Note: the PDK is modified. The flow below ran on ASAP7 with modified .lib files, in which the cells' delays, pin capacitances and power were randomly rescaled. The results are therefore not those of the original ASAP7. The other PDK files (.lef, .gds, wire RC) are unchanged.

File: config.mk
export PLATFORM = asap7
export DESIGN_NAME = ps2_host_tx
export DESIGN_NICKNAME = d
export VERILOG_FILES = /design/src/rtl/ps2_host_tx.sv
export SDC_FILE = /design/constraint.sdc
export NUM_CORES = 1
export LEC_CHECK = 0
export BUFFER_PORTS_ARGS = -buffer_cell BUFx2_ASAP7_75t_R
export CORE_MARGIN = 3
export CORE_UTILIZATION = 55
export CORNER = WC
export CTS_CLUSTER_DIAMETER = 8
export DETAILED_ROUTE_END_ITERATION = 16
export GPL_TIMING_DRIVEN = 0
export PLACE_DENSITY_LB_ADDON = 0.1
export SYNTH_ARGS = -nofsm -noshare
export SYNTH_HDL_FRONTEND = slang
export SYNTH_SLANG_ARGS = --single-unit
export TNS_END_PERCENT = 10
export WC_NLDM_LIB_FILES = /design/modified/asap7sc7p5t_AO_RVT_SS_nldm_211120.lib /design/modified/asap7sc7p5t_INVBUF_RVT_SS_nldm_220122.lib /design/modified/asap7sc7p5t_OA_RVT_SS_nldm_211120.lib /design/modified/asap7sc7p5t_SIMPLE_RVT_SS_nldm_211120.lib /design/modified/asap7sc7p5t_SEQ_RVT_SS_nldm_220123.lib
File: constraint.sdc
# times in ps, capacitances in fF
create_clock -name clk -period 335 [get_ports clk]
set_input_delay 0 -clock clk [delete_from_list [all_inputs] [get_ports clk]]
set_output_delay 0 -clock clk [all_outputs]
set_load 5 [all_outputs]
File: src/rtl/ps2_host_tx.sv
// PS/2 host-to-device command transmitter: inhibit, request-to-send, 11-bit frame, device ACK.
// Optional transfer watchdog enabled by defining PS2_TX_TIMEOUT_EN.
module ps2_host_tx #(
  parameter int unsigned INHIBIT_CYCLES = 12000,
  parameter int unsigned TIMEOUT_CYCLES = 2000000,
  parameter int unsigned CNT_W          = 24
) (
  input  logic       clk,
  input  logic       rst_n,
  input  logic [7:0] tx_data,
  input  logic       tx_valid,
  output logic       tx_ready,
  output logic       tx_done,
  output logic       tx_err,
  input  logic       ps2_clk_in,
  input  logic       ps2_data_in,
  output logic       ps2_clk_oe,
  output logic       ps2_data_oe
);

  localparam logic [2:0] S_IDLE      = 3'd0;
  localparam logic [2:0] S_INHIBIT   = 3'd1;
  localparam logic [2:0] S_RTS       = 3'd2;
  localparam logic [2:0] S_SHIFT     = 3'd3;
  localparam logic [2:0] S_ACK       = 3'd4;
  localparam logic [2:0] S_WAIT_IDLE = 3'd5;

  localparam logic [CNT_W-1:0] INH_LAST = CNT_W'(INHIBIT_CYCLES - 1);
`ifdef PS2_TX_TIMEOUT_EN
  localparam logic [CNT_W-1:0] TMO_LAST = CNT_W'(TIMEOUT_CYCLES - 1);
`endif

  logic [2:0]       state;
  logic [CNT_W-1:0] cnt;
  logic [9:0]       shift;
  logic [3:0]       idx;
  logic             data_low;
  logic             ack_err;
  logic             idle_seen;
  logic             clk_s1, sync_clk, sync_clk_d;
  logic             data_s1, sync_data;
  logic             fall;

  // Synchronizers reset to the idle-high bus level so reset never fakes a falling edge.
  always_ff @(posedge clk or negedge rst_n) begin
    if (!rst_n) begin
      clk_s1     <= 1'b1;
      sync_clk   <= 1'b1;
      sync_clk_d <= 1'b1;
      data_s1    <= 1'b1;
      sync_data  <= 1'b1;
    end else begin
      clk_s1     <= ps2_clk_in;
      sync_clk   <= clk_s1;
      sync_clk_d <= sync_clk;
      data_s1    <= ps2_data_in;
      sync_data  <= data_s1;
    end
  end

  assign fall        = sync_clk_d & ~sync_clk;
  assign tx_ready    = (state == S_IDLE);
  assign ps2_clk_oe  = (state == S_INHIBIT) || (state == S_RTS);
  assign ps2_data_oe = (state == S_RTS) || ((state == S_SHIFT) && data_low);

  always_ff @(posedge clk or negedge rst_n) begin
    if (!rst_n) begin
      state     <= S_IDLE;
      cnt       <= '0;
      shift     <= '0;
      idx       <= '0;
      data_low  <= 1'b0;
      ack_err   <= 1'b0;
      idle_seen <= 1'b0;
      tx_done   <= 1'b0;
      tx_err    <= 1'b0;
    end else begin
      tx_done <= 1'b0;
      tx_err  <= 1'b0;
      case (state)
        S_IDLE: begin
          if (tx_valid) begin
            shift <= {1'b1, ~^tx_data, tx_data};
            cnt   <= '0;
            state <= S_INHIBIT;
          end
        end
        S_INHIBIT: begin
          if (cnt == INH_LAST) state <= S_RTS;
          if (cnt != '1) cnt <= cnt + 1'b1;
        end
        S_RTS: begin
          // Start bit stays asserted into SHIFT until the first device clock.
          data_low <= 1'b1;
          idx      <= '0;
          cnt      <= '0;
          state    <= S_SHIFT;
        end
        S_SHIFT: begin
          if (fall) begin
            data_low <= ~shift[0];
            shift    <= {1'b0, shift[9:1]};
            idx      <= idx + 1'b1;
            if (idx == 4'd9) state <= S_ACK;
          end
        end
        S_ACK: begin
          if (fall) begin
            ack_err   <= sync_data;
            idle_seen <= 1'b0;
            state     <= S_WAIT_IDLE;
          end
        end
        S_WAIT_IDLE: begin
          if (sync_clk && sync_data) begin
            idle_seen <= 1'b1;
            if (idle_seen) begin
              state   <= S_IDLE;
              tx_done <= ~ack_err;
              tx_err  <= ack_err;
            end
          end else begin
            idle_seen <= 1'b0;
          end
        end
        default: state <= S_IDLE;
      endcase
`ifdef PS2_TX_TIMEOUT_EN
      // Watchdog shares the cycle counter, cleared on SHIFT entry; it overrides any completion.
      if ((state == S_SHIFT) || (state == S_ACK) || (state == S_WAIT_IDLE)) begin
        if (cnt == TMO_LAST) begin
          state    <= S_IDLE;
          data_low <= 1'b0;
          tx_done  <= 1'b0;
          tx_err   <= 1'b1;
        end else begin
          cnt <= cnt + 1'b1;
        end
      end
`endif
    end
  end

endmodule

File: asap7_excerpts/config.mk
# Excerpt of asap7/config.mk
# The design's config.mk overrides what is set with ?=.
export DONT_USE_CELLS          = *x1p*_ASAP7* *xp*_ASAP7*
export DONT_USE_CELLS          += SDF* ICG*
export IO_PLACER_H             ?= M4
export IO_PLACER_V             ?= M5
export PLACE_DENSITY ?= 0.60
export MIN_ROUTING_LAYER       ?= M2
export MIN_CLK_ROUTING_LAYER   ?= M4
export MAX_ROUTING_LAYER       ?= M7
File: asap7_excerpts/tech.lef
# Excerpt of asap7/lef/asap7_tech_1x_201209.lef
LAYER M1
  TYPE ROUTING ;
  DIRECTION VERTICAL ;
  PITCH 0.036 ;
  WIDTH 0.018 ;
END M1
LAYER M2
  TYPE ROUTING ;
  DIRECTION HORIZONTAL ;
  WIDTH 0.018 ;
  PITCH 0.045 0.036 ;
END M2
LAYER M3
  TYPE ROUTING ;
  DIRECTION VERTICAL ;
  PITCH 0.036 ;
  WIDTH 0.018 ;
END M3
LAYER M4
  TYPE ROUTING ;
  DIRECTION HORIZONTAL ;
  PITCH 0.048 ;
  WIDTH 0.024 ;
END M4
LAYER M5
  TYPE ROUTING ;
  DIRECTION VERTICAL ;
  PITCH 0.048 ;
  WIDTH 0.024 ;
END M5
LAYER M6
  TYPE ROUTING ;
  DIRECTION HORIZONTAL ;
  PITCH 0.064 ;
  WIDTH 0.032 ;
END M6
LAYER M7
  TYPE ROUTING ;
  DIRECTION VERTICAL ;
  PITCH 0.064 ;
  WIDTH 0.032 ;
  TYPE ROUTING ;
  DIRECTION VERTICAL ;
END M7
# Excerpt of asap7/lef/asap7sc7p5t_28_R_1x_220121a.lef
SITE asap7sc7p5t
  CLASS CORE ;
  SIZE 0.054 BY 0.270 ;
END asap7sc7p5t
File: asap7_excerpts/setRC.tcl
# Excerpt of asap7/setRC.tcl
# Resistance in kohm and capacitance in fF, per um of wire. Final timing uses extracted values instead.
set_layer_rc -layer M2 -resistance 4.62311E-02 -capacitance 1.84542E-01
set_layer_rc -layer M3 -resistance 3.63251E-02 -capacitance 1.53955E-01
set_layer_rc -layer M4 -resistance 2.03083E-02 -capacitance 1.89434E-01
set_layer_rc -layer M5 -resistance 1.93005E-02 -capacitance 1.71593E-01
set_layer_rc -layer M6 -resistance 1.18619E-02 -capacitance 1.76146E-01
set_layer_rc -layer M7 -resistance 1.25311E-02 -capacitance 1.47030E-01
set_wire_rc -signal -resistance 3.23151E-02 -capacitance 1.73323E-01
set_wire_rc -clock -resistance 5.13971E-02 -capacitance 1.44549E-01
File: asap7_excerpts/modified/cells.lib
/* Modified .lib (not the original ASAP7 values) */
/* An excerpt, not the whole library; the values are the modified ones that the flow read. It holds,
   for a selection of cell families, the type with the most total area after synthesis (run 1). Some
   cells of the worst setup path after layout (run 1) are included. Some of that path's arcs have
   their delay table, with only the index points near the path's slews and loads. Further tables are
   examples, with their first few index points only. All files have the units and conditions of the
   first. Other cells, attributes and tables are omitted. */
/* /design/modified/asap7sc7p5t_AO_RVT_SS_nldm_211120.lib (modified) */
library (asap7sc7p5t_AO_RVT_SS_nldm_211120) {
  delay_model : table_lookup;
  capacitive_load_unit (1,ff);
  leakage_power_unit : "1pW";
  time_unit : "1ps";
  voltage_unit : "1V";
  nom_voltage : 0.63;
  lu_table_template (delay_template_7x7_x1) {
    variable_1 : input_net_transition;
    variable_2 : total_output_net_capacitance;
  }
  cell (AO21x1_ASAP7_75t_R) {
    area : 0.08748;
    leakage_power () {
      value : 1531.75;
    }
    pin (Y) {
      direction : output;
      function : "(A1 * A2) + (B)";
      timing () {
        related_pin : "A1";
        timing_sense : positive_unate;
        timing_type : combinational;
        cell_fall (delay_template_7x7_x1) {
          index_1 ("10, 20, 40");
          index_2 ("0.72, 1.44");
          values ( \
            "23.2861, 26.7891", \
            "25.4633, 28.9245", \
            "29.9542, 33.437" \
          );
        }
      }
    }
    pin (A1) {
      direction : input;
      capacitance : 0.740889;
    }
    pin (A2) {
      direction : input;
      capacitance : 0.760683;
    }
    pin (B) {
      direction : input;
      capacitance : 0.761963;
    }
  }
}
/* /design/modified/asap7sc7p5t_INVBUF_RVT_SS_nldm_220122.lib (modified) */
library (asap7sc7p5t_INVBUF_RVT_SS_nldm_211120) {
  lu_table_template (delay_template_7x7_x1) {
    variable_1 : input_net_transition;
    variable_2 : total_output_net_capacitance;
  }
  cell (BUFx3_ASAP7_75t_R) {
    area : 0.08748;
    leakage_power () {
      value : 4214.99;
    }
    pin (Y) {
      direction : output;
      function : "A";
      timing () {
        related_pin : "A";
        timing_sense : positive_unate;
        timing_type : combinational;
        cell_fall (delay_template_7x7_x1) {
          index_1 ("20, 40, 80, 160");
          index_2 ("1.44, 2.88");
          values ( \
            "20.1579, 22.4291", \
            "24.8163, 27.0702", \
            "31.9147, 34.3848", \
            "41.2244, 43.9003" \
          );
        }
      }
    }
    pin (A) {
      direction : input;
      capacitance : 0.699371;
    }
  }
  cell (INVx1_ASAP7_75t_R) {
    area : 0.04374;
    leakage_power () {
      value : 700.086;
    }
    pin (Y) {
      direction : output;
      function : "!A";
      timing () {
        related_pin : "A";
        timing_sense : negative_unate;
        timing_type : combinational;
        cell_rise (delay_template_7x7_x1) {
          index_1 ("5, 10");
          index_2 ("0.72, 1.44, 2.88");
          values ( \
            "9.43923, 13.8921, 22.6848", \
            "11.1202, 15.6038, 24.4065" \
          );
        }
      }
    }
    pin (A) {
      direction : input;
      capacitance : 0.769759;
    }
  }
}
/* /design/modified/asap7sc7p5t_OA_RVT_SS_nldm_211120.lib (modified) */
library (asap7sc7p5t_OA_RVT_SS_nldm_211120) {
  lu_table_template (delay_template_7x7_x1) {
    variable_1 : input_net_transition;
    variable_2 : total_output_net_capacitance;
  }
  power_lut_template (power_template_7x7_x1) {
    variable_1 : input_transition_time;
    variable_2 : total_output_net_capacitance;
  }
  cell (OA31x2_ASAP7_75t_R) {
    area : 0.2187;
    pin (Y) {
      direction : output;
      function : "(A1 * B1) + (A2 * B1) + (A3 * B1)";
      timing () {
        related_pin : "A2";
        timing_sense : positive_unate;
        timing_type : combinational;
        cell_fall (delay_template_7x7_x1) {
          index_1 ("10, 20, 40");
          index_2 ("5.76, 11.52");
          values ( \
            "50.3648, 65.1349", \
            "52.5524, 67.3354", \
            "56.6471, 71.4501" \
          );
        }
      }
    }
    pin (A1) {
      direction : input;
      capacitance : 1.05107;
    }
    pin (A2) {
      direction : input;
      capacitance : 1.05652;
    }
    pin (A3) {
      direction : input;
      capacitance : 1.28524;
    }
    pin (B1) {
      direction : input;
      capacitance : 0.596682;
    }
  }
  cell (OAI21x1_ASAP7_75t_R) {
    area : 0.11664;
    leakage_power () {
      value : 3837.51;
    }
    pin (Y) {
      direction : output;
      function : "(!A1 * !A2) + (!B)";
      internal_power () {
        related_pin : "B";
        when : "(!A1 * A2)";
        rise_power (power_template_7x7_x1) {
          index_1 ("5, 10, 20");
          index_2 ("0.72, 1.44, 2.88");
          values ( \
            "0.335804, 0.340005, 0.343692", \
            "0.329835, 0.334027, 0.339972", \
            "0.321785, 0.327433, 0.331395" \
          );
        }
      }
    }
    pin (A1) {
      direction : input;
      capacitance : 1.31615;
    }
    pin (A2) {
      direction : input;
      capacitance : 1.11919;
    }
    pin (B) {
      direction : input;
      capacitance : 1.49448;
    }
  }
}
/* /design/modified/asap7sc7p5t_SIMPLE_RVT_SS_nldm_211120.lib (modified) */
library (asap7sc7p5t_SIMPLE_RVT_SS_nldm_211120) {
  lu_table_template (delay_template_7x7_x1) {
    variable_1 : input_net_transition;
    variable_2 : total_output_net_capacitance;
  }
  power_lut_template (power_template_7x7_x1) {
    variable_1 : input_transition_time;
    variable_2 : total_output_net_capacitance;
  }
  cell (AND3x1_ASAP7_75t_R) {
    area : 0.08748;
    leakage_power () {
      value : 2231.54;
    }
    pin (Y) {
      direction : output;
      function : "(A * B * C)";
      timing () {
        related_pin : "A";
        timing_sense : positive_unate;
        timing_type : combinational;
        cell_rise (delay_template_7x7_x1) {
          index_1 ("5, 10");
          index_2 ("0.72, 1.44");
          values ( \
            "21.6832, 25.6277", \
            "22.5017, 26.4229" \
          );
        }
      }
    }
    pin (A) {
      direction : input;
      capacitance : 0.729728;
    }
    pin (B) {
      direction : input;
      capacitance : 0.679807;
    }
    pin (C) {
      direction : input;
      capacitance : 0.678756;
    }
  }
  cell (NAND2x1_ASAP7_75t_R) {
    area : 0.08748;
    leakage_power () {
      value : 1948.01;
    }
    pin (Y) {
      direction : output;
      function : "(!A) + (!B)";
      timing () {
        related_pin : "B";
        timing_sense : negative_unate;
        timing_type : combinational;
        cell_rise (delay_template_7x7_x1) {
          index_1 ("5, 10, 20");
          index_2 ("0.72, 1.44, 2.88");
          values ( \
            "8.90957, 12.4348, 19.2167", \
            "10.052, 13.6176, 20.4213", \
            "12.6346, 16.0702, 22.9442" \
          );
        }
      }
      internal_power () {
        related_pin : "B";
        rise_power (power_template_7x7_x1) {
          index_1 ("5, 10");
          index_2 ("0.72, 1.44, 2.88");
          values ( \
            "0.148641, 0.15329, 0.156672", \
            "0.142536, 0.148357, 0.152389" \
          );
        }
      }
    }
    pin (A) {
      direction : input;
      capacitance : 1.24861;
    }
    pin (B) {
      direction : input;
      capacitance : 1.248;
    }
  }
  cell (NOR3x1_ASAP7_75t_R) {
    area : 0.16038;
    leakage_power () {
      value : 2719.57;
    }
    pin (Y) {
      direction : output;
      function : "(!A * !B * !C)";
      timing () {
        related_pin : "A";
        timing_sense : negative_unate;
        timing_type : combinational;
        cell_rise (delay_template_7x7_x1) {
          index_1 ("5, 10, 20");
          index_2 ("0.72, 1.44");
          values ( \
            "12.9236, 17.4018", \
            "13.9147, 18.4414", \
            "16.3332, 20.7344" \
          );
        }
      }
    }
    pin (A) {
      direction : input;
      capacitance : 1.31085;
    }
    pin (B) {
      direction : input;
      capacitance : 1.27067;
    }
    pin (C) {
      direction : input;
      capacitance : 1.22285;
    }
  }
  cell (OR2x2_ASAP7_75t_R) {
    area : 0.08748;
    pin (Y) {
      direction : output;
      function : "(A) + (B)";
      timing () {
        related_pin : "B";
        timing_sense : positive_unate;
        timing_type : combinational;
        cell_fall (delay_template_7x7_x1) {
          index_1 ("20, 40");
          index_2 ("2.88, 5.76");
          values ( \
            "26.8578, 32.1108", \
            "30.6398, 35.8649" \
          );
        }
      }
    }
    pin (A) {
      direction : input;
      capacitance : 0.685899;
    }
    pin (B) {
      direction : input;
      capacitance : 0.70589;
    }
  }
  cell (OR4x1_ASAP7_75t_R) {
    area : 0.10206;
    leakage_power () {
      value : 1590.74;
    }
    pin (Y) {
      direction : output;
      function : "(A) + (B) + (C) + (D)";
    }
    pin (A) {
      direction : input;
      capacitance : 0.803283;
    }
    pin (B) {
      direction : input;
      capacitance : 0.739326;
    }
    pin (C) {
      direction : input;
      capacitance : 0.733487;
    }
    pin (D) {
      direction : input;
      capacitance : 0.761172;
    }
  }
  cell (TIEHIx1_ASAP7_75t_R) {
    area : 0.04374;
    leakage_power () {
      value : 1.28651;
    }
    pin (H) {
      direction : output;
      function : "1";
    }
  }
  cell (XNOR2x2_ASAP7_75t_R) {
    area : 0.16038;
    leakage_power () {
      value : 4395.15;
    }
    pin (Y) {
      direction : output;
      function : "(A * B) + (!A * !B)";
      timing () {
        related_pin : "A";
        timing_sense : positive_unate;
        timing_type : combinational;
        when : "B";
        cell_rise (delay_template_7x7_x1) {
          index_1 ("5, 10");
          index_2 ("1.44, 2.88, 5.76");
          values ( \
            "21.9136, 25.9578, 32.9454", \
            "22.823, 26.8686, 33.8569" \
          );
        }
      }
    }
    pin (A) {
      direction : input;
      capacitance : 1.12774;
    }
    pin (B) {
      direction : input;
      capacitance : 1.07349;
    }
  }
}
/* /design/modified/asap7sc7p5t_SEQ_RVT_SS_nldm_220123.lib (modified) */
library (asap7sc7p5t_SEQ_RVT_SS_nldm_220123) {
  lu_table_template (delay_template_7x7) {
    variable_1 : input_net_transition;
    variable_2 : total_output_net_capacitance;
  }
  power_lut_template (passive_power_template_7x1) {
    variable_1 : input_transition_time;
  }
  cell (DFFASRHQNx1_ASAP7_75t_R) {
    area : 0.37908;
    leakage_power () {
      value : 7328.03;
    }
    pin (QN) {
      direction : output;
      function : "IQN";
      timing () {
        related_pin : "CLK";
        timing_sense : non_unate;
        timing_type : rising_edge;
        cell_fall (delay_template_7x7) {
          index_1 ("40, 80");
          index_2 ("0.72, 1.44, 2.88");
          values ( \
            "81.6502, 89.8779, 102.385", \
            "91.344, 99.6037, 112.112" \
          );
        }
      }
    }
    pin (CLK) {
      direction : input;
      capacitance : 0.412283;
      internal_power () {
        when : "(!D * !RESETN * !SETN * !QN)";
        rise_power (passive_power_template_7x1) {
          index_1 ("5, 10");
          values ( \
            "0.199532, 0.198054" \
          );
        }
      }
    }
    pin (D) {
      direction : input;
      capacitance : 0.50142;
    }
    pin (RESETN) {
      direction : input;
      capacitance : 0.668824;
    }
    pin (SETN) {
      direction : input;
      capacitance : 0.975089;
    }
    ff (IQN,IQNN) {
      clear : "!SETN";
      clocked_on : "CLK";
      next_state : "!D";
      preset : "!RESETN";
    }
  }
}
(results with the modified .lib)
**The excerpt's cells in the synthesized netlist (run 1)**

Instances and area:

| cell | count | area of all instances (um^2) |
|---|---|---|
| DFFASRHQNx1 | 51 | 19.333 |
| OAI21x1 | 22 | 2.566 |
| NAND2x1 | 26 | 2.274 |
| AO21x1 | 20 | 1.750 |
| INVx1 | 39 | 1.706 |
| OR4x1 | 15 | 1.531 |
| XNOR2x2 | 7 | 1.123 |
| AND3x1 | 11 | 0.962 |
| OA31x2 | 4 | 0.875 |
| NOR3x1 | 4 | 0.642 |
| BUFx3 | 7 | 0.612 |
| OR2x2 | 5 | 0.437 |
| TIEHIx1 | 1 | 0.044 |
| types not in the excerpt (22) | 110 | 11.956 |
| all cells | 322 | 45.810 |

**Worst setup path after layout (run 1), arc by arc**

Loads are pin plus wire capacitance. Wire resistance can move a delay away from a plain table lookup.

- Path type: register to register
- Launch clock arrival: 57.1 ps

Arcs:

| cell | timing arc | edge in and out | wire delay to the input (ps) | input slew (ps) | fanout | load (fF) | cell delay (ps) | arrival at the output (ps) |
|---|---|---|---|---|---|---|---|---|
| DFFASRHQNx1 | CLK -> QN | rise -> fall | 0.0 | 45.6 | 3 | 2.62 | 101.3 | 158.4 |
| OR5x1 | E -> Y | fall -> fall | 0.4 | 51.1 | 2 | 2.08 | 54.9 | 213.8 |
| OR2x2 | B -> Y | fall -> fall | 0.4 | 25.6 | 5 | 5.50 | 32.4 | 246.5 |
| OA31x2 | A2 -> Y | fall -> fall | 0.3 | 24.4 | 7 | 7.03 | 56.1 | 302.9 |
| BUFx3 | A -> Y | fall -> fall | 1.1 | 48.2 | 1 | 1.52 | 26.4 | 330.5 |
| BUFx6f | A -> Y | fall -> fall | 0.1 | 9.3 | 5 | 5.91 | 18.5 | 349.1 |
| AO21x1 | A1 -> Y | fall -> fall | 0.8 | 12.5 | 1 | 1.31 | 26.7 | 376.5 |
| NAND2x1 | B -> Y | fall -> rise | 0.1 | 16.9 | 1 | 0.62 | 11.4 | 387.9 |

- Data arrival time: 388.0 ps
- Data required time: 365.2 ps
- Setup slack: -22.8 ps

(results with the modified .lib)
==> results of run 1 <==
-- metal layers --
| metal | global-route usage, % | vias to the layer above |
|---|---|---|
| M1 | - | 1357 |
| M2 | 11.7 | 2009 |
| M3 | 9.59 | 188 |
| M4 | 1.49 | 17 |
| M5 | 1.19 | 0 |
| M6 | 0 | 0 |
| M7 | 0 | - |
-- cells by family after synthesis --
logic type | share of synthesized area [%]
compound gates | 25.2
simple gates | 21.8
buf+inv | 7.54
xor+xnor | 3.18
other cells | 0.0955
flops | 42.2
-- layout make-up --
cell class / count / area (sq um)
plain buffers: 16 / 1.71
clock buffers: 6 / 0.437
clock inverters: 2 / 0.0875
fillers: 410 / 21.2
inverters: 39 / 1.72
multi-input cells: 213 / 23.1
flip-flops and latches: 51 / 19.3
well taps: 64 / 1.87
tie cells: 51 / 2.23
repair buffers: 89 / 6.72
-- placed cells by master (no fill, tap or decap), types with 6 or more instances in the layout --
| master | count |
|---|---|
| AND3x1 | 10 |
| AO21x1 | 20 |
| AOI21x1 | 14 |
| BUFx2 | 84 |
| BUFx3 | 18 |
| DFFASRHQNx1 | 51 |
| INVx1 | 40 |
| NAND2x1 | 26 |
| NOR2x1 | 7 |
| OA211x2 | 10 |
| OA21x2 | 22 |
| OAI21x1 | 22 |
| OR3x1 | 14 |
| OR4x1 | 15 |
| OR5x1 | 6 |
| TIEHIx1 | 51 |
| XNOR2x2 | 7 |
-- repair_timing --
| action | in CTS | in global routing |
|---|---|---|
| endpoints found under the hold margin | 57 | 0 |
| setup buffers | 36 | 9 |
| endpoints found under the setup margin | 39 | 39 |
| pin swaps | 15 | 17 |
| resized for setup | 15 | 2 |
| cloned | 2 | 0 |
| hold buffers | 25 | 0 |
-- worst min-delay path, delay by kind of cell --
family	cells	cell delay, ps
compound gates	2	42
buf+inv	2	36
simple gates	1	11
-- per-stage QoR --
stage / TNS, ps / cells
2_1_floorplan: -739 / 372
4_1_cts: -489 / 524
6_report: -454 / 531
5_1_grt: -716 / 531
3_5_place_dp: -1412 / 453
3_3_place_gp: -1381 / 453
-- flip-flops by register name (all words and copies together) (netlist names), 3 cells and up --
name / cells
cnt: 24
state: 3
shift: 10
idx: 4
-- worst min-delay path by stage --
stage                      endpoint  cells after the start  slack, ps       start
2_1_floorplan      clk_s1$_DFF_PN1_                      0        -38       rst_n
3_3_place_gp       clk_s1$_DFF_PN1_                      1        0.4  ps2_clk_in
3_5_place_dp       clk_s1$_DFF_PN1_                      1        0.5  ps2_clk_in
4_1_cts        shift[2]$_DFFE_PN0P_                      5          5  tx_data[2]
5_1_grt        shift[0]$_DFFE_PN0P_                      5          5  tx_data[0]
6_report       shift[2]$_DFFE_PN0P_                      5          6  tx_data[2]
-- where the power goes --
group	total (mW)	internal (mW)	switching, mW
Combinational	0.355	0.149	0.205
Sequential	0.156	0.131	0.0251
Clock	0.0543	0.0128	0.0415
Total	0.566	0.293	0.272
==> impl_metrics.env, run 1 <==
export IMPL_cts_tree="done"
export IMPL_power_mw=0.566
export IMPL_status="finished with violations"
export IMPL_finalSetupViolCount=34
export IMPL_synth_ff_type="DFFASRHQNx1"
export IMPL_crit_fanout=7
export IMPL_final_util_pct=72.9
export IMPL_dp_hpwl_um=591
export IMPL_worst_path_stages=7
export IMPL_ys_ff_latch=51
export IMPL_rsz0062_at_grt="yes"
export IMPL_arrival_ps=388
export IMPL_area_delta_synth_final_pct=24.8
export IMPL_crit_slowest_cell="DFFASRHQNx1"
export IMPL_drc=0
export IMPL_crit_family="flip-flops"
export IMPL_r2r_end="cnt[15]$_DFFE_PN0P_"
export IMPL_yosysTopAreaCell="DFFASRHQNx1"
export IMPL_cp_start_kind="flip-flop"
export IMPL_vdd_drop_max_mv=4.11
export IMPL_timing_slew_headroom_pct=60.8
export IMPL_track_usage_pct=4.96
export IMPL_leakage_nw=954
export IMPL_synthDistinctLibCells=35
export IMPL_fin_crit_sh_pct=107
export IMPL_reg2reg_from="cnt[12]$_DFFE_PN0P_"
export IMPL_place_area_sq_um=51.1
export IMPL_nNetsFinal=479
export IMPL_antenna_left=0
export IMPL_wl_per_cell_um=1.73
export IMPL_async_reset_ff_share_pct=100
export IMPL_design_area_sq_um=57.2
export IMPL_syn_area_sq_um=45.8
export IMPL_critPathCaptureType="flip-flop"
export IMPL_htree_num_levels=2
export IMPL_numCtsBuffers=5
export IMPL_clock_sinks=51
export IMPL_drt_pass1_iterations=4
export IMPL_fp_row_count=32
export IMPL_fin_hold_ws_ps=5.74
export IMPL_worst_slack_ps=-22.8
export IMPL_fp_dieW_um=15.1
export IMPL_r2r_setup_slack_ps=-23
export IMPL_grt_start_max_net_pins=27
export IMPL_timing_fmax_mhz=2790
export IMPL_grt_pass1_wl_um=1540
export IMPL_syn_inst=322
export IMPL_start_util_pct=58.4
export IMPL_violations="negative setup slack"
export IMPL_grt_pass1_vias=3258
export IMPL_min_path_type="in -> reg"
export IMPL_ys_warnings_count=1
export IMPL_clock_skew_ps=7.77
export IMPL_yosys_area_top_type_share_pct=42.2
export IMPL_dp_slack_ps=-64.1
export IMPL_synth_common_cells="DFFASRHQNx1, INVx1, NAND2x1"
export IMPL_diodes=0
export IMPL_clk_path_buf_depth=2
export IMPL_clock_latency_ps=57
export IMPL_die_area_sq_um=229
export IMPL_reg2reg_depth=7
export IMPL_worst_pin_slew_ps=125
export IMPL_yosys_cell_count_top_type="DFFASRHQNx1"
export IMPL_cellPowerDensity_nw_per_um2=9900
export IMPL_via_per_inst=6.73
export IMPL_path_buf_inv=2
export IMPL_setup_worst_path_end="cnt[15]$_DFFE_PN0P_"
export IMPL_portBuffers=17
export IMPL_die_h_um=15.1
export IMPL_cp_startpoint="cnt[12]$_DFFE_PN0P_"
export IMPL_drv_slew=0
export IMPL_synth_area_per_cell_sq_um=0.142
export IMPL_vias=3571
export IMPL_cp_cell_sequence="OR5x1, OR2x2, OA31x2, BUFx3, BUFx6f, AO21x1, NAND2x1"
export IMPL_ios=18
export IMPL_wirelength_um=917
export IMPL_synthTopCellsByArea="DFFASRHQNx1, OAI21x1, NAND2x1"
export IMPL_cpPeakStageDelay_ps=101
export IMPL_m2Wirelength_um=360
export IMPL_ys_seq_area_share_pct=42.2
export IMPL_wl_m4_um=91
export IMPL_coreArea_sq_um=78.4
export IMPL_gp_congestion=0.568
export IMPL_drive_above_1_share_pct=36.8
export IMPL_hold_viol_final=0
export IMPL_overflow=0
export IMPL_clk_root_buffer_cell="BUFx2"
export IMPL_dr_first_iter_drc_count=90
export IMPL_top_layer="M5"
export IMPL_period_minus_slack_ps=358
export IMPL_clk_pin_slew_ps=46
export IMPL_route_m3_wl_um=439
export IMPL_worstPathRequired_ps=365
export IMPL_drv_cap=0
export IMPL_worst_setup_path_type="reg -> reg"
Note: power is estimated with default switching activity, not from simulation.
==> inputs of run 2 (changes only) <==
--- a/config.mk
+++ b/config.mk
@@ -7,7 +7,7 @@
 export LEC_CHECK = 0
 export BUFFER_PORTS_ARGS = -buffer_cell BUFx2_ASAP7_75t_R
 export CORE_MARGIN = 3
-export CORE_UTILIZATION = 55
+export CORE_UTILIZATION = 65
 export CORNER = WC
 export CTS_CLUSTER_DIAMETER = 8
 export DETAILED_ROUTE_END_ITERATION = 16
==> constraint.sdc (replaced) <==
# times in ps, capacitances in fF
create_clock -name clk -period 440 [get_ports clk]
set_input_delay 0 -clock clk [delete_from_list [all_inputs] [get_ports clk]]
set_output_delay 0 -clock clk [all_outputs]
set_load 5 [all_outputs]
(results with the modified .lib)
==> run 2 against run 1 <==
Compared with the run above:
- largest power group unchanged
- largest cell class unchanged
- utilization increased by 6.9 points
- count of clock-buffer cells in the layout did not move
- critical endpoint is now cnt[9]$_DFFE_PN0P_
- via count fell by 5.0%
- critical path type unchanged
- the flow now finishes without violations
- register-to-register slack better by 52 ps
==> impl_metrics.env, run 2 (synthesized netlist as in run 1, its figures left out) <==
export IMPL_worst_pin_slew_ps=202
export IMPL_critPathCaptureType="flip-flop"
export IMPL_clock_sinks=51
export IMPL_design_area_sq_um=54.1
export IMPL_fin_hold_ws_ps=3.88
export IMPL_wl_m4_um=102
export IMPL_die_h_um=14.4
export IMPL_status="finished clean"
export IMPL_drive_above_1_share_pct=31.2
export IMPL_clkPwrFrac_pct=12.4
export IMPL_largest_reg_flops=24
export IMPL_fp_row_count=30
export IMPL_start_util_pct=67.6
export IMPL_crit_fanout=10
export IMPL_m2Wirelength_um=307
export IMPL_nNetsFinal=441
export IMPL_p_sw_share_pct=48.8
export IMPL_vdd_drop_max_mv=3.02
export IMPL_via_per_inst=6.94
export IMPL_numCtsBuffers=5
export IMPL_cp_start_kind="flip-flop"
export IMPL_arrival_ps=447
export IMPL_gp_congestion=0.563
export IMPL_cts_resized=0
export IMPL_area_delta_synth_final_pct=18.1
export IMPL_mostFrequentLayoutCell="BUFx2"
export IMPL_track_usage_pct=5.20
export IMPL_portBuffers=17
export IMPL_period_minus_slack_ps=411
export IMPL_reg_top3="cnt (24), shift (10), idx (4)"
export IMPL_wl_per_cell_um=1.80
export IMPL_setup_tns_ps=0
export IMPL_dp_hpwl_um=610
export IMPL_multi_input_area_sq_um=23.0
export IMPL_dr_first_iter_drc_count=86
export IMPL_fin_crit_sh_pct=93.3
export IMPL_p_int_mw=0.215
export IMPL_timing_fmax_mhz=2430
export IMPL_coreArea_sq_um=67.8
export IMPL_place_area_sq_um=51.0
export IMPL_p_switching_mw=0.206
export IMPL_drv_slew=0
export IMPL_diodes=0
export IMPL_leakage_nw=855
export IMPL_layout_common_cells="BUFx2, DFFASRHQNx1, TIEHIx1, INVx1, NAND2x1"
export IMPL_grt_pass1_vias=3105
export IMPL_clock_latency_ps=60
export IMPL_fp_dieW_um=14.4
export IMPL_worst_setup_path_type="reg -> reg"
export IMPL_die_area_sq_um=207
export IMPL_layout_area_seq_sq_um=19.3
export IMPL_clk_root_buffer_cell="BUFx2"
export IMPL_drc=0
export IMPL_cts_tree="done"
export IMPL_grt_pass1_wl_um=1470
export IMPL_cellPowerDensity_nw_per_um2=7800
export IMPL_regMostFlops="cnt"
export IMPL_placedCellCount=449
export IMPL_vias=3392
export IMPL_min_path_type="in -> reg"
export IMPL_rsz0062_at_grt="no"
export IMPL_grt_start_max_net_pins=47
export IMPL_fill_cells=329
export IMPL_worstPathRequired_ps=476
export IMPL_timing_slew_headroom_pct=36.8
export IMPL_p_seq_share_pct=28.7
export IMPL_clk_pin_slew_ps=51
export IMPL_hold_viol_final=0
export IMPL_clk_path_buf_depth=2
export IMPL_wirelength_um=881
export IMPL_overflow=0
export IMPL_instances_no_fill=489
export IMPL_clock_skew_ps=7.74
export IMPL_drt_pass1_iterations=4
export IMPL_antenna_left=0
export IMPL_finalSetupViolCount=0
export IMPL_route_m3_wl_um=446
export IMPL_htree_num_levels=2
export IMPL_drv_cap=0
export IMPL_comb_power_share_pct=59.0
export IMPL_ios=18
## run 2: changes by cell type in the layout (fill, tap and decap cells not counted)
cell	change
INVx4	+1
AND2x2	+1
AND2x4	-1
BUFx4f	-2
AND3x1	+1
AND3x2	-1
BUFx12f	+1
BUFx2	-24
BUFx5	-2
BUFx3	-11
INVx1	-1
## run 2: layer usage
| metal | share of wire [%] | vias to the layer above | track usage, % |
|---|---|---|---|
| M7 | 0 | - | 0 |
| M6 | 0 | 0 | 0 |
| M5 | 2.8 | 2 | 1.47 |
| M4 | 12 | 26 | 1.60 |
| M3 | 51 | 224 | 10.5 |
| M2 | 35 | 1859 | 11.6 |
| M1 | - | 1281 | - |
## run 2: final timing paths
kind                       depth (start not counted)               start  slack, ps                    to
max                                                7  cnt[6]$_DFFE_PN0P_         29    cnt[9]$_DFFE_PN0P_
min                                                5          tx_data[5]          4  shift[5]$_DFFE_PN0P_
max reg2reg                                        7  cnt[6]$_DFFE_PN0P_         29    cnt[9]$_DFFE_PN0P_
min reg2reg                                        1    clk_s1$_DFF_PN1_         62    sync_clk$_DFF_PN1_
max in group asynchronous                          7               rst_n        322    idx[2]$_DFFE_PN0P_
min in group asynchronous                          7               rst_n         14  sync_clk_d$_DFF_PN1_
## run 2: per-stage QoR
stage,power (mW),util (%),worst slack [ps]
final,0.422,79.8,29.3
after detailed placement,0.368,75.2,40.9
after global routing,0.437,79.8,20.3
after floorplan,0.337,-,59.9
after CTS,0.421,79.5,30.5
after global placement,0.364,75.2,41.3
## run 2: layout make-up
class / instances / area share, %
Multi-Input combinational cell: 213 / 42.5
Sequential cell: 51 / 35.7
Clock inverter: 2 / 0.270
Timing Repair Buffer: 49 / 6.60
Clock buffer: 6 / 1.16
Tap cell: 60 / 3.23
Inverter: 39 / 3.15
Tie cell: 51 / 4.12
Buffer: 18 / 3.23
## run 2: critical path, stage by stage (launching register included)
cell	delay, ps
DFFASRHQNx1	124
OR5x1	61
OR3x1	34
BUFx6f	22
OA31x2	53
BUFx6f	32
OA21x2	45
NAND2x2	11
## run 2: what timing repair did
action,CTS,global route
hold buffers,29,3
setup buffers,0,0
hold endpoints to repair,57,3
endpoints found under the setup margin,0,0
## run 2: power by group through the flow
stage / sequential (mW) / clock, mW / combinational [mW]
3_3_place_gp: 0.123 / 0 / 0.242
3_5_place_dp: 0.123 / 0 / 0.245
2_1_floorplan: 0.121 / 0 / 0.216
6_report: 0.121 / 0.0522 / 0.249
5_1_grt: 0.122 / 0.0550 / 0.260
4_1_cts: 0.121 / 0.0526 / 0.248
==> inputs of run 3 (changes only) <==
--- a/config.mk
+++ b/config.mk
@@ -6,13 +6,16 @@
 export NUM_CORES = 1
 export LEC_CHECK = 0
 export BUFFER_PORTS_ARGS = -buffer_cell BUFx2_ASAP7_75t_R
+export CAP_MARGIN = 40
 export CORE_MARGIN = 3
 export CORE_UTILIZATION = 65
 export CORNER = WC
+export CTS_BUF_LIST = BUFx16f_ASAP7_75t_R
 export CTS_CLUSTER_DIAMETER = 8
 export DETAILED_ROUTE_END_ITERATION = 16
 export GPL_TIMING_DRIVEN = 0
 export PLACE_DENSITY_LB_ADDON = 0.1
+export RECOVER_POWER = 50
 export SYNTH_ARGS = -nofsm -noshare
 export SYNTH_HDL_FRONTEND = slang
 export SYNTH_SLANG_ARGS = --single-unit
(results with the modified .lib)
==> run 3 against run 2 <==
Compared with the run above:
- utilization down 0.88 points
- hold slack got worse by 0.22 ps
- combinational power is essentially flat
- critical path type unchanged
- largest cell class unchanged
==> impl_metrics.env, run 3 (synthesized netlist as in run 1, its figures left out) <==
export IMPL_grt_pass1_wl_um=1440
export IMPL_p_int_mw=0.261
export IMPL_instances_no_fill=463
export IMPL_via_per_inst=7.17
export IMPL_worst_setup_path_type="reg -> reg"
export IMPL_diodes=0
export IMPL_timing_fmax_mhz=2470
export IMPL_drv_cap=0
export IMPL_reg2reg_from="cnt[6]$_DFFE_PN0P_"
export IMPL_arrival_ps=415
export IMPL_cellPowerDensity_nw_per_um2=8880
export IMPL_cp_startpoint="cnt[6]$_DFFE_PN0P_"
export IMPL_clock_latency_ps=40
export IMPL_htree_num_levels=2
export IMPL_die_area_sq_um=207
export IMPL_rsz0062_at_grt="no"
export IMPL_clock_sinks=51
export IMPL_portBuffers=17
export IMPL_dp_slack_ps=40.9
export IMPL_numCtsBuffers=5
export IMPL_vdd_drop_max_mv=3.94
export IMPL_regMostFlops="cnt"
export IMPL_drive_above_1_share_pct=26.8
export IMPL_clkPwrFrac_pct=22.4
export IMPL_fin_crit_sh_pct=92.1
export IMPL_top_usage_layer="M2"
export IMPL_track_usage_pct=5.10
export IMPL_overflow=0
export IMPL_reg_top3="cnt (24), shift (10), idx (4)"
export IMPL_drv_slew=0
export IMPL_placedCellCount=449
export IMPL_design_area_sq_um=53.5
export IMPL_gr_usage_m3_pct=10.2
export IMPL_die_h_um=14.4
export IMPL_clk_path_buf_depth=2
export IMPL_fp_dieW_um=14.4
export IMPL_area_delta_synth_final_pct=16.8
export IMPL_setup_tns_ps=0
export IMPL_final_util_pct=78.9
export IMPL_drc=0
export IMPL_nNetsFinal=415
export IMPL_largest_reg_flops=24
export IMPL_fill_cells=313
export IMPL_clock_skew_ps=4.24
export IMPL_p_sw_share_pct=44.8
export IMPL_dr_first_iter_drc_count=87
export IMPL_grt_pass1_vias=3039
export IMPL_hold_viol_final=0
export IMPL_worst_pin_slew_ps=238
export IMPL_ios=18
export IMPL_comb_power_share_pct=51.9
export IMPL_dp_hpwl_um=610
export IMPL_use_m2_pct=11.5
export IMPL_r2r_end="cnt[9]$_DFFE_PN0P_"
export IMPL_cp_start_kind="flip-flop"
export IMPL_reg2reg_depth=7
export IMPL_layout_common_cells="DFFASRHQNx1, TIEHIx1, INVx1, BUFx2, NAND2x1"
export IMPL_finalSetupViolCount=0
export IMPL_coreArea_sq_um=67.8
export IMPL_grt_start_max_net_pins=52
export IMPL_start_util_pct=67.6
export IMPL_crit_fanout=10
export IMPL_m2Wirelength_um=311
export IMPL_clk_root_buffer_cell="BUFx16f"
export IMPL_cts_tree="done"
export IMPL_p_seq_share_pct=25.7
export IMPL_timing_slew_headroom_pct=25.7
export IMPL_place_area_sq_um=51.0
export IMPL_wl_per_cell_um=1.87
export IMPL_vias=3318
export IMPL_r2r_setup_slack_ps=35
export IMPL_gr_usage_m4_pct=1.61
export IMPL_min_path_type="in -> async"
export IMPL_leakage_nw=867
export IMPL_period_minus_slack_ps=405
export IMPL_clk_pin_slew_ps=12
export IMPL_status="finished clean"
export IMPL_critPathCaptureType="flip-flop"
export IMPL_wirelength_um=868
export IMPL_drt_pass1_iterations=4
export IMPL_p_switching_mw=0.213
export IMPL_fin_hold_ws_ps=3.67
export IMPL_fp_row_count=30
export IMPL_gp_congestion=0.563
export IMPL_wl_m4_um=92
export IMPL_power_mw=0.475
export IMPL_worst_slack_ps=34.7
export IMPL_antenna_left=0
export IMPL_route_m3_wl_um=439
export IMPL_worstPathRequired_ps=449
## run 3: cell count changes in the layout (fill, tap and decap cells not counted), sizes merged
cell / delta
BUF: -26
## run 3: final cells by class
cell class | count | area, sq um | area share (%)
plain buffers | 18 | 1.75 | 3.27
clock inverters | 2 | 0.146 | 0.273
tie cells | 51 | 2.23 | 4.17
inverters | 39 | 1.71 | 3.19
repair buffers | 23 | 1.68 | 3.13
clock buffers | 6 | 1.92 | 3.60
multi-input cells | 213 | 23.0 | 43.0
flip-flops and latches | 51 | 19.3 | 36.1
well taps | 60 | 1.75 | 3.27
## run 3: what timing repair did
| action | 4_1_cts | 5_1_grt |
|---|---|---|
| hold buffers | 6 | 0 |
| setup buffers | 0 | 0 |
| endpoints found under the hold margin | 2 | 0 |
| gates resized for setup | 0 | 0 |
## run 3: power by group through the flow
stage	sequential [mW]	combinational (mW)	clock, mW
after floorplan	0.121	0.216	0
after global placement	0.123	0.242	0
after detailed placement	0.123	0.245	0
after CTS	0.122	0.246	0.106
after global routing	0.124	0.257	0.109
final	0.122	0.247	0.106
## run 3: worst max path at each step
stage                          to  depth (start not counted)
3_3_place_gp   cnt[9]$_DFFE_PN0P_                          7
4_1_cts        cnt[9]$_DFFE_PN0P_                          7
6_report       cnt[9]$_DFFE_PN0P_                          7
5_1_grt        cnt[9]$_DFFE_PN0P_                          7
3_5_place_dp   cnt[9]$_DFFE_PN0P_                          7
2_1_floorplan  cnt[9]$_DFFE_PN0P_                          7
## run 3: metal layers
layer  vias up  part of all wire, %
M4          22                   11
M3         218                   51
M2        1849                   36
M1        1229                    -
M7           -                    0
M5           0                  2.9
M6           0                    0
## run 3: worst max-delay path, stage by stage, from the launching register on
cell and delay [ps]:
DFFASRHQNx1 114, OR5x1 61, OR3x1 34, BUFx6f 22, OA31x2 53, BUFx6f 32, OA21x2 45, NAND2x2 11
